--- src/rtl/cellnet_source_pkg.sv ---
// -----------------------------------------------------------------------------
// cellnet_source_pkg
// Shared constants and helpers for the cellnet four-phase message source.
//
// The shared width/level macros (`ADDRESS_SIZE, `DATA_SIZE, `ON, `OFF)
// normally come from the project-wide hglobal.v header. When that header has
// not been seen, the fallback definitions below apply.
//
// Contents:
//   CNT_W     width of the sent counter and of the GAP/timeout timer
//   CNT_MAX   saturation value of the sent counter
//   sat_inc   saturating increment of a CNT_W-bit value
//   preload   timer load value for a window of N cycles (N-1, 0 for N=0)
// -----------------------------------------------------------------------------
`ifndef ADDRESS_SIZE
  `define ADDRESS_SIZE 8
`endif
`ifndef DATA_SIZE
  `define DATA_SIZE 8
`endif
`ifndef ON
  `define ON 1'b1
`endif
`ifndef OFF
  `define OFF 1'b0
`endif

package cellnet_source_pkg;

  localparam int unsigned CNT_W = 32;
  localparam logic [CNT_W-1:0] CNT_MAX = '1;

  // Sent counter sticks at all-ones in unbounded runs instead of wrapping.
  function automatic logic [CNT_W-1:0] sat_inc(input logic [CNT_W-1:0] v);
    return (v == CNT_MAX) ? v : v + 1'b1;
  endfunction

  // The timer is loaded on the edge that enters a state and reaches zero
  // after N-1 further edges, so the state occupies exactly N cycles.
  function automatic logic [CNT_W-1:0] preload(input int unsigned cycles);
    return (cycles == 0) ? '0 : CNT_W'(cycles - 1);
  endfunction

endpackage

--- src/rtl/cellnet_src_timer.sv ---
// -----------------------------------------------------------------------------
// cellnet_src_timer
// Loadable down-counter with zero flag. Shared between the inter-message gap
// count and the ack timeout count, which are never active at the same time.
//
// Ports:
//   clk_i       clock
//   rst_i       synchronous active-high reset (count cleared to 0)
//   load_i      load load_val_i on the next edge (has priority over dec_i)
//   load_val_i  value to load
//   dec_i       decrement by one on the next edge, holding at zero
//   zero_o      count is zero
// -----------------------------------------------------------------------------
module cellnet_src_timer
  import cellnet_source_pkg::*;
(
  input  logic             clk_i,
  input  logic             rst_i,
  input  logic             load_i,
  input  logic [CNT_W-1:0] load_val_i,
  input  logic             dec_i,
  output logic             zero_o
);

  logic [CNT_W-1:0] cnt_q, cnt_d;

  always_comb begin
    cnt_d = cnt_q;
    if (load_i) begin
      cnt_d = load_val_i;
    end else if (dec_i && (cnt_q != '0)) begin
      cnt_d = cnt_q - 1'b1;
    end
  end

  always_ff @(posedge clk_i) begin
    if (rst_i) begin
      cnt_q <= '0;
    end else begin
      cnt_q <= cnt_d;
    end
  end

  assign zero_o = (cnt_q == '0);

endmodule

--- src/rtl/cellnet_source.sv ---
// -----------------------------------------------------------------------------
// cellnet_source
// Four-phase request/acknowledge message source. On i_start it emits a run of
// MSG_COUNT messages (0 = unbounded) to DEST_ADDR, each carrying the next value
// of a free-running sequence that starts at 1 after reset and keeps counting
// across runs. GAP_CYCLES idle cycles separate one ack release from the next
// request.
//
// Optional feature: define CELLNET_SRC_TIMEOUT_EN to abort into a sticky ERR
// state when REQ or REL waits TIMEOUT_CYCLES cycles for the ack level. Without
// it the block waits indefinitely and o_err is tied off.
//
// Ports:
//   i_clk    clock
//   i_rst    synchronous active-high reset
//   i_start  level; starts a run when sampled high in IDLE with i_ack low
//   o_addr   destination address (constant DEST_ADDR)
//   o_dat    payload of the current message
//   o_req    four-phase request
//   i_ack    four-phase acknowledge from the sink
//   o_busy   high outside IDLE, DONE and ERR
//   o_done   high while in DONE
//   o_err    sticky ack-timeout flag
// -----------------------------------------------------------------------------
`ifndef ADDRESS_SIZE
  `define ADDRESS_SIZE 8
`endif
`ifndef DATA_SIZE
  `define DATA_SIZE 8
`endif
`ifndef ON
  `define ON 1'b1
`endif
`ifndef OFF
  `define OFF 1'b0
`endif

module cellnet_source
  import cellnet_source_pkg::*;
#(
  parameter int unsigned DEST_ADDR      = 1,
  parameter int unsigned ASZ            = `ADDRESS_SIZE,
  parameter int unsigned DSZ            = `DATA_SIZE,
  parameter int unsigned MSG_COUNT      = 8,
  parameter int unsigned GAP_CYCLES     = 2,
  parameter int unsigned TIMEOUT_CYCLES = 64
) (
  input  logic           i_clk,
  input  logic           i_rst,
  input  logic           i_start,
  output logic [ASZ-1:0] o_addr,
  output logic [DSZ-1:0] o_dat,
  output logic           o_req,
  input  logic           i_ack,
  output logic           o_busy,
  output logic           o_done,
  output logic           o_err
);

  typedef enum logic [2:0] {
    S_IDLE,
    S_REQ,
    S_REL,
    S_GAP,
    S_DONE,
    S_ERR
  } state_e;

  localparam logic [CNT_W-1:0] GAP_LOAD  = preload(GAP_CYCLES);
  localparam logic [CNT_W-1:0] TO_LOAD   = preload(TIMEOUT_CYCLES);
  localparam logic [CNT_W-1:0] MSG_LIMIT = CNT_W'(MSG_COUNT);

  state_e           state_q, state_d;
  logic [DSZ-1:0]   seq_q, seq_d;
  logic [DSZ-1:0]   dat_q, dat_d;
  logic [CNT_W-1:0] sent_q, sent_d;
  logic [CNT_W-1:0] sent_inc;
  logic             req_q, busy_q, done_q;

  logic             tmr_load, tmr_dec, tmr_zero;
  logic [CNT_W-1:0] tmr_val;
  logic             to_expired;

  cellnet_src_timer u_timer (
    .clk_i      (i_clk),
    .rst_i      (i_rst),
    .load_i     (tmr_load),
    .load_val_i (tmr_val),
    .dec_i      (tmr_dec),
    .zero_o     (tmr_zero)
  );

  assign sent_inc = sat_inc(sent_q);

  always_comb begin
    state_d = state_q;
    seq_d   = seq_q;
    sent_d  = sent_q;
    dat_d   = dat_q;

    unique case (state_q)
      S_IDLE: begin
        // A sink still holding ack from a previous exchange blocks the start.
        if (i_start && !i_ack) begin
          state_d = S_REQ;
          sent_d  = '0;
        end
      end
      S_REQ: begin
        if (i_ack) begin
          state_d = S_REL;
        end else if (to_expired) begin
          state_d = S_ERR;
        end
      end
      S_REL: begin
        if (!i_ack) begin
          seq_d  = seq_q + 1'b1;
          sent_d = sent_inc;
          if ((MSG_COUNT != 0) && (sent_inc == MSG_LIMIT)) begin
            state_d = S_DONE;
          end else if (GAP_CYCLES == 0) begin
            state_d = S_REQ;
          end else begin
            state_d = S_GAP;
          end
        end else if (to_expired) begin
          state_d = S_ERR;
        end
      end
      S_GAP: begin
        if (tmr_zero) begin
          state_d = S_REQ;
        end
      end
      S_DONE: begin
        if (!i_start) begin
          state_d = S_IDLE;
        end
      end
      S_ERR: begin
        state_d = S_ERR;
      end
      default: begin
        state_d = S_IDLE;
      end
    endcase

    // Payload is latched only on REQ entry, which keeps it stable through the
    // whole handshake; seq_d already holds the incremented value on REL->REQ.
    if ((state_d == S_REQ) && (state_q != S_REQ)) begin
      dat_d = seq_d;
    end

    // Every state change reloads the timer for the state being entered.
    tmr_load = (state_d != state_q);
    tmr_dec  = !tmr_load;
    tmr_val  = (state_d == S_GAP) ? GAP_LOAD : TO_LOAD;
  end

  always_ff @(posedge i_clk) begin
    if (i_rst) begin
      state_q <= S_IDLE;
      seq_q   <= DSZ'(1);
      sent_q  <= '0;
      dat_q   <= '0;
      req_q   <= `OFF;
      busy_q  <= `OFF;
      done_q  <= `OFF;
    end else begin
      state_q <= state_d;
      seq_q   <= seq_d;
      sent_q  <= sent_d;
      dat_q   <= dat_d;
      req_q   <= (state_d == S_REQ) ? `ON : `OFF;
      busy_q  <= (state_d inside {S_IDLE, S_DONE, S_ERR}) ? `OFF : `ON;
      done_q  <= (state_d == S_DONE) ? `ON : `OFF;
    end
  end

`ifdef CELLNET_SRC_TIMEOUT_EN
  logic err_q;

  assign to_expired = tmr_zero;

  always_ff @(posedge i_clk) begin
    if (i_rst) begin
      err_q <= `OFF;
    end else if (state_d == S_ERR) begin
      err_q <= `ON;
    end
  end

  assign o_err = err_q;
`else
  assign to_expired = 1'b0;
  assign o_err      = `OFF;
`endif

  assign o_addr = ASZ'(DEST_ADDR);
  assign o_dat  = dat_q;
  assign o_req  = req_q;
  assign o_busy = busy_q;
  assign o_done = done_q;

endmodule

--- config.mk ---
export PLATFORM = asap7
export DESIGN_NAME = cellnet_source
export DESIGN_NICKNAME = d
export VERILOG_FILES = /design/src/rtl/cellnet_source_pkg.sv /design/src/rtl/cellnet_src_timer.sv /design/src/rtl/cellnet_source.sv
export SDC_FILE = /design/constraint.sdc
export NUM_CORES = 1
export LEC_CHECK = 0
export BUFFER_PORTS_ARGS = -buffer_cell BUFx2_ASAP7_75t_R
export CAP_MARGIN = 10
export CORE_UTILIZATION = 60
export CORNER = WC
export DETAILED_ROUTE_END_ITERATION = 7
export HOLD_SLACK_MARGIN = 12.0
export MAX_ROUTING_LAYER = M5
export PLACE_DENSITY = 0.8
export SETUP_SLACK_MARGIN = 20.0
export SLEW_MARGIN = 20
export SYNTH_ARGS = -nofsm -noshare
export SYNTH_HDL_FRONTEND = slang
export SYNTH_SLANG_ARGS = --single-unit
--- constraint.sdc ---
# times in ps, capacitances in fF
create_clock -name i_clk -period 805 [get_ports i_clk]
set_input_delay 80.5 -clock i_clk [delete_from_list [all_inputs] [get_ports i_clk]]
set_output_delay 80.5 -clock i_clk [all_outputs]
set_load 5 [all_outputs]
==> metrics, run 1 <==
share of cells above drive strength 1 35.2%; Wirelength per Cell 1.87 µm; Max Clk Rate 1330 MHz; CTS tree built; Fin Setup TNS 0 ps; arrival time worst endpoint 829 ps; mean area per synthesized cell 0.127 µm²; Mapped Area 72.1 µm²; clk buf depth 2; Distinct cells, synth 37; CP max-delay cell OR5x1; Finish-stage setup viols 0; post-cts resize count 0; row count 40; Die Footprint 168 µm²; relative slew slack 32.6%; final worst-path setup slack 51.9 ps; Reg clk slew, reported paths 42 ps; Maximum Capacitance Violations 0; nets@finish 576; complex-gate fraction of the synthesized area 22.1%; xor and xnor area share after synthesis 6.00%; crit path to o_done; Crit Path Class flip-flop to flip-flop; H-tree Lvls 3; simple-gate share of the synthesized area 30.3%; Tcrit/Tclk final 93.5%; post-route antenna net violation count 0; reg2reg start sent_q[13]; initial drt markers 124; FF-to-FF path depth 9; Die X 13.0 µm; outcome completed; Final Hold Viols 0; Min-Delay Path Class input port to flip-flop; routed vias 4,889; worst slew pin tran 216 ps; Final HPWL DP 886 µm; final wirelength 1230 µm; overall routing resource usage 12.2%; Final Total Pwr 226 µW; Yosys top cell area share 34.8%; first-pass GRT wire length 2070 µm; Clock Skew 7.45 ps; Synth Register Bits 86; Setup crit start kind flip-flop; root buffer cell BUFx4; Synth area leader DFFHQNx1; Top FF cell, synth DFFHQNx1; Via density 7.44; Setup Slack @ Placement 61.8 ps; register area share after synthesis 34.8%; Multi-input gate area 42.1 µm²; CP startpoint sent_q[13]; placed cell count 641; Tmin final 753 ps; drt pass-1 iters 4; Ys Warns 1; Die Y 13.0 µm; clock sink count 86; RSZ-0062 raised after global routing no; top post-synthesis cells by area DFFHQNx1 35%, OA21x2 6.8%, AND2x2 5.8%, XNOR2x2 5.1%, NOR2x1 4.6%; IO buf count 14; Util after Layout 64.3%; Post-synth top cells 86 x DFFHQNx1, 48 x AND2x2, 48 x OA21x2; latest clock arrival within the worst-skew pair 97 ps; asr flop ratio synth 0%; critical path, cell by cell OR4x2 -> OR5x1 -> OR4x2 -> XNOR2x2 -> OA21x2 -> AND4x1 -> AND5x1 -> OA21x2 -> AND4x2; maximum vdd drop 2.59 mV; Pwr Density 2990 mW/mm²; final cell count without fillers 657; # Post-CTS Setup Buffers 0; vias in the first global route 4,497; Syn-to-layout area delta 5.01%; adder and majority gate portion of the synthesized area 0%; Worst EP required 881 ps; Reg2Reg Setup Slack 52 ps; initial core utilization 61.2%; filler cell count 594; RePlAce Congestion 0.582; largest family of logic cells by synthesized area simple AND/OR/NAND/NOR gates; largest net degree at the start of global routing 42; ant diodes 0; crit-path max FO 14; cell with the most instances after synthesis DFFHQNx1; I/O pin cnt 24; leakage power 1040 nW; GRT Residual Overflow 0; core area 118 µm²; Num CTS Buffers 9; Post-Syn Instances 566; # DRC 0; delay of the slowest cell on the worst path 135 ps; Sequential cell area 25.1 µm²; CP endpoint kind flip-flop; cts hold-fix bufs 0; r2r endpoint o_done; max-slew violations 0
## per-layer routing
layer | global-route usage [%] | share of wire [%] | vias up | wire, µm
M1 | - | - | 1985 | -
M2 | 22.2 | 40 | 2650 | 489
M3 | 18.4 | 50 | 221 | 615
M4 | 2.30 | 7.7 | 33 | 94
M5 | 2.79 | 2.4 | 0 | 29
M6 | - | 0 | 0 | 0
M7 | - | 0 | - | 0
## final cells by class
type	instances	share of cell area, %
clock buffer	12	2.52
tap	80	3.08
inverter	38	2.19
multi-input combinational	403	55.6
clock inverter	4	0.501
timing repair buffer	25	2.43
tie	9	0.520
sequential	86	33.1
## state kept, by name, summed over array words and instances (netlist names)
register,cells
o_req,1
o_done,1
o_dat,8
o_busy,1
seq_q,8
u_timer.cnt_q,32
state_q,3
sent_q,32
## per-stage QoR
stage / hold WS [ps] / cell area (µm²)
final: 33.0 / 75.7
after global routing: 29.5 / 75.7
after CTS: 30.6 / 75.7
after detailed placement: 93.4 / 73.4
after global placement: 90.6 / 73.4
after floorplan: 88.9 / 72.4
## critical path, delay by kind of cell (launching register included)
| kind | cells | cell delay (ps) |
|---|---|---|
| simple gates | 6 | 489 |
| flops | 1 | 107 |
| compound gates | 2 | 80 |
| xor+xnor | 1 | 54 |
## layout by cell type, fill, tap and decap left out, drive strengths merged, types with 6 or more instances in the layout
master  netlist  layout
TIELO         1       8
AND2         48      48
NAND2        21      21
AOI21        15      15
AND3         35      35
AO21         35      35
OAI21         9       9
NOR3          6       6
INV          38      42
OA211        14      14
BUF          37      37
DFFHQN       86      86
OAI22        16      16
OA21         48      48
OR3          24      24
OR2          13      13
XNOR2        23      23
AND4         15      15
OR4          14      14
AND5         13      13
NOR2         38      38
## power breakdown
| group | leakage (nW) | total (mW) | switching, mW | internal, mW |
|---|---|---|---|---|
| registers | 221 | 0.110 | 0.00417 | 0.105 |
| logic | 780 | 0.0406 | 0.0202 | 0.0196 |
| clock network | 42.9 | 0.0758 | 0.0364 | 0.0393 |
| total | 1040 | 0.226 | 0.0608 | 0.164 |
## worst min path at each step
stage / startpoint / endpoint / slack [ps] / cells past startpoint
2_1_floorplan: o_dat[1] / o_dat[1] / 89 / 2
3_3_place_gp: o_dat[1] / o_dat[1] / 91 / 2
3_5_place_dp: o_dat[1] / o_dat[1] / 93 / 2
4_1_cts: i_rst / o_dat[6] / 31 / 3
5_1_grt: i_rst / o_dat[6] / 29 / 3
6_report: i_rst / o_dat[6] / 33 / 3
## cells by family after synthesis
| logic type | after synthesis |
|---|---|
| other cells | 2 |
| buf+inv | 75 |
| flops | 86 |
| xor+xnor | 27 |
| compound gates | 144 |
| simple gates | 232 |
No activity file was read; power rests on OpenSTA's default activity.
==> run 2, diff against run 1 <==
--- a/config.mk
+++ b/config.mk
@@ -5,6 +5,7 @@
 export SDC_FILE = /design/constraint.sdc
 export NUM_CORES = 1
 export LEC_CHECK = 0
+export ABC_AREA = 1
 export BUFFER_PORTS_ARGS = -buffer_cell BUFx2_ASAP7_75t_R
 export CAP_MARGIN = 10
 export CORE_UTILIZATION = 60
@@ -13,6 +14,7 @@
 export HOLD_SLACK_MARGIN = 12.0
 export MAX_ROUTING_LAYER = M5
 export PLACE_DENSITY = 0.8
+export REMOVE_ABC_BUFFERS = 1
 export SETUP_SLACK_MARGIN = 20.0
 export SLEW_MARGIN = 20
 export SYNTH_ARGS = -nofsm -noshare
==> metrics, run 2 <==
DR WL M4 78 µm (was 94 µm); Distinct cells, synth 39 (was 37); Worst EP required 895 ps (was 881 ps); top post-synthesis cells by area DFFHQNx1 31%, NOR2x1 8.7%, AND2x2 6.5%, NAND2x1 6.1%, OAI21x1 4.8% (was DFFHQNx1 35%, OA21x2 6.8%, AND2x2 5.8%, XNOR2x2 5.1%, NOR2x1 4.6%); Reg clk slew, reported paths 43 ps (was 42 ps); Num CTS Buffers 9 (unchanged); RePlAce Congestion 0.639 (was 0.582); Clock Skew 6.97 ps (was 7.45 ps); asr flop ratio synth 0% (unchanged); drt pass-1 iters 3 (was 4); Syn-to-layout area delta 10.7% (was 5.01%); Hold Slack 29.0 ps (was 33.0 ps); Pwr Density 3000 mW/mm² (was 2990 mW/mm²); dpl cell area 83.8 µm² (was 73.4 µm²); complex-gate fraction of the synthesized area 16.3% (was 22.1%); Die Y 13.7 µm (was 13.0 µm); initial core utilization 60.6% (was 61.2%); filler cell count 676 (was 594); Min-Delay Path Class input port to flip-flop (unchanged); Mapped Area 82.0 µm² (was 72.1 µm²); cell with the most instances after synthesis INVx1 (was DFFHQNx1); leakage power 1200 nW (was 1040 nW); # DRC 0 (unchanged); placed cell count 752 (was 641); Tcrit/Tclk final 94.0% (was 93.5%); Wirelength per Cell 1.66 µm (was 1.87 µm); Crit Path Class flip-flop to flip-flop (unchanged); logic gate share of total power 32.2% (was 18.0%); final wirelength 1360 µm (was 1230 µm); Top FF cell, synth DFFHQNx1 (unchanged); root buffer cell BUFx4 (unchanged); M2 WL 551 µm (was 489 µm); maximum vdd drop 2.41 mV (was 2.59 mV); Die Footprint 187 µm² (was 168 µm²); Largest regs sent_q: 32 flops, u_timer.cnt_q: 32 flops (unchanged); row count 43 (was 40); cts hold-fix bufs 0 (unchanged); worst slew pin tran 177 ps (was 216 ps); Post-synth top cells 88 x INVx1, 86 x DFFHQNx1, 82 x NOR2x1 (was 86 x DFFHQNx1, 48 x AND2x2, 48 x OA21x2); clock sink count 86 (unchanged); Final Total Pwr 272 µW (was 226 µW); Final Hold Viols 0 (unchanged); register area share after synthesis 30.6% (was 34.8%); RSZ-0062 raised after global routing no (unchanged); adder and majority gate portion of the synthesized area 0% (unchanged); largest family of logic cells by synthesized area simple AND/OR/NAND/NOR gates (unchanged); Via density 6.61 (was 7.44); I/O pin cnt 24 (unchanged); largest net degree at the start of global routing 35 (was 42); Util after Layout 67.1% (was 64.3%); Finish-stage setup viols 0 (unchanged); Post-Syn Instances 662 (was 566); outcome completed (unchanged); M3 wire length 699 µm (was 615 µm); routed vias 5,411 (was 4,889); CTS tree built (unchanged); Die X 13.7 µm (was 13.0 µm); Max Clk Rate 1320 MHz (was 1330 MHz); Design Area, Final 90.8 µm² (was 75.7 µm²); mean area per synthesized cell 0.124 µm² (was 0.127 µm²); post-route antenna net violation count 0 (unchanged); H-tree Lvls 3 (unchanged); clk buf depth 2 (unchanged); Seq pwr share 43.5% (was 48.5%); xor and xnor area share after synthesis 5.86% (was 6.00%); initial drt markers 83 (was 124); GRT Residual Overflow 0 (unchanged); simple-gate share of the synthesized area 38.6% (was 30.3%); latest clock arrival within the worst-skew pair 96 ps (was 97 ps); Setup crit start kind flip-flop (unchanged); final cell count without fillers 818 (was 657); max-slew violations 0 (unchanged); Sw Pwr 88.2 µW (was 60.8 µW); Maximum Capacitance Violations 0 (unchanged); commonest non-fill, non-tap cells in the layout 88 x INVx1, 86 x DFFHQNx1, 80 x NOR2x1 (was 86 x DFFHQNx1, 48 x AND2x2, 48 x OA21x2); Synth Register Bits 86 (unchanged); nets@finish 731 (was 576); power share of the clock group 24.3% (was 33.5%); share of cells above drive strength 1 34.2% (was 35.2%); IO buf count 14 (unchanged); Sequential cell area 25.1 µm² (unchanged); vias in the first global route 4,862 (was 4,497); Yosys top cell area share 30.6% (was 34.8%); most common cell after layout, fill and taps aside INVx1 (was DFFHQNx1); crit-path max FO 6 (was 14); arrival time worst endpoint 847 ps (was 829 ps); Final HPWL DP 927 µm (was 886 µm); overall routing resource usage 11.2% (was 12.2%); core area 135 µm² (was 118 µm²); ant diodes 0 (unchanged); Ys Warns 1 (unchanged); Multi-input gate area 50.4 µm² (was 42.1 µm²); Tmin final 757 ps (was 753 ps); P_int 183 µW (was 164 µW); Synth area leader DFFHQNx1 (unchanged); first-pass GRT wire length 2160 µm (was 2070 µm); CP endpoint kind flip-flop (unchanged); relative slew slack 44.6% (was 32.6%); switch share 32.4% (was 26.9%)
==> run 2: metrics by stage <==
step / setup slack [ps] / setup TNS [ps]
5_1_grt: 17.0 / 0
4_1_cts: 24.4 / 0
3_3_place_gp: -22.9 / -500
6_report: 48.1 / 0
3_5_place_dp: -41.6 / -1055
2_1_floorplan: -99.2 / -2047
==> run 2: kinds of logic (layout without fill, tap and decap cells) <==
| logic type | Yosys count | in the layout |
|---|---|---|
| flops | 86 | 86 |
| compound gates | 114 | 114 |
| simple gates | 310 | 311 |
| buf+inv | 120 | 182 |
| xor+xnor | 30 | 30 |
| other cells | 2 | 9 |
==> run 2: repair_timing <==
action	4_1_cts	5_1_grt
gates resized for setup	3	15
setup buffers	8	38
pin swaps	3	18
hold endpoints to repair	0	0
setup endpoints to repair	35	30
cloned	1	3
==> run 2: power groups by stage <==
stage	logic, mW	clock network, mW	registers [mW]
2_1_floorplan	0.0734	0	0.122
3_3_place_gp	0.0802	0	0.123
3_5_place_dp	0.0811	0	0.123
4_1_cts	0.0829	0.0669	0.118
5_1_grt	0.0920	0.0700	0.119
6_report	0.0877	0.0661	0.119
==> run 2: path summary, 6_finish.rpt <==
path,end,from,cells after the start,slack (ps)
hold reg to reg,u_timer.cnt_q[20],u_timer.cnt_q[20],2,99
hold / removal,sent_q[29],i_rst,2,29
setup / recovery,u_timer.cnt_q[25],sent_q[16],18,48
setup reg to reg,u_timer.cnt_q[25],sent_q[16],18,48
==> run 2: cell type report <==
cell class,count,area share (%)
multi-input combinational,455,55.5
sequential,86,27.6
timing repair buffer,75,7.11
inverter,91,4.49
tap,86,2.76
clock buffer,11,1.57
clock inverter,5,0.530
tie,9,0.433
==> run 2: metal layers <==
metal / global-route usage [%] / share of wire (%)
M4: 1.50 / 5.8
M2: 20.0 / 41
M3: 17.7 / 52
M6: - / 0
M7: - / 0
M5: 2.52 / 1.9
==> run 2: worst max-delay path, stage by stage (launching register included) <==
cell and delay [ps]:
DFFHQNx1 108, NOR2x2 32, NAND2x2 34, NOR2x2 31, NAND2x2 42, BUFx2 41, OAI21x1 32, XOR2x2 68
NAND2x1 18, NOR3x1 39, AND3x1 50, AOI21x1 26, OAI21x1 33, NAND2x2 22, NAND3x2 38, INVx5 22
NAND2x2 42, BUFx16f 52, AOI21x1 15
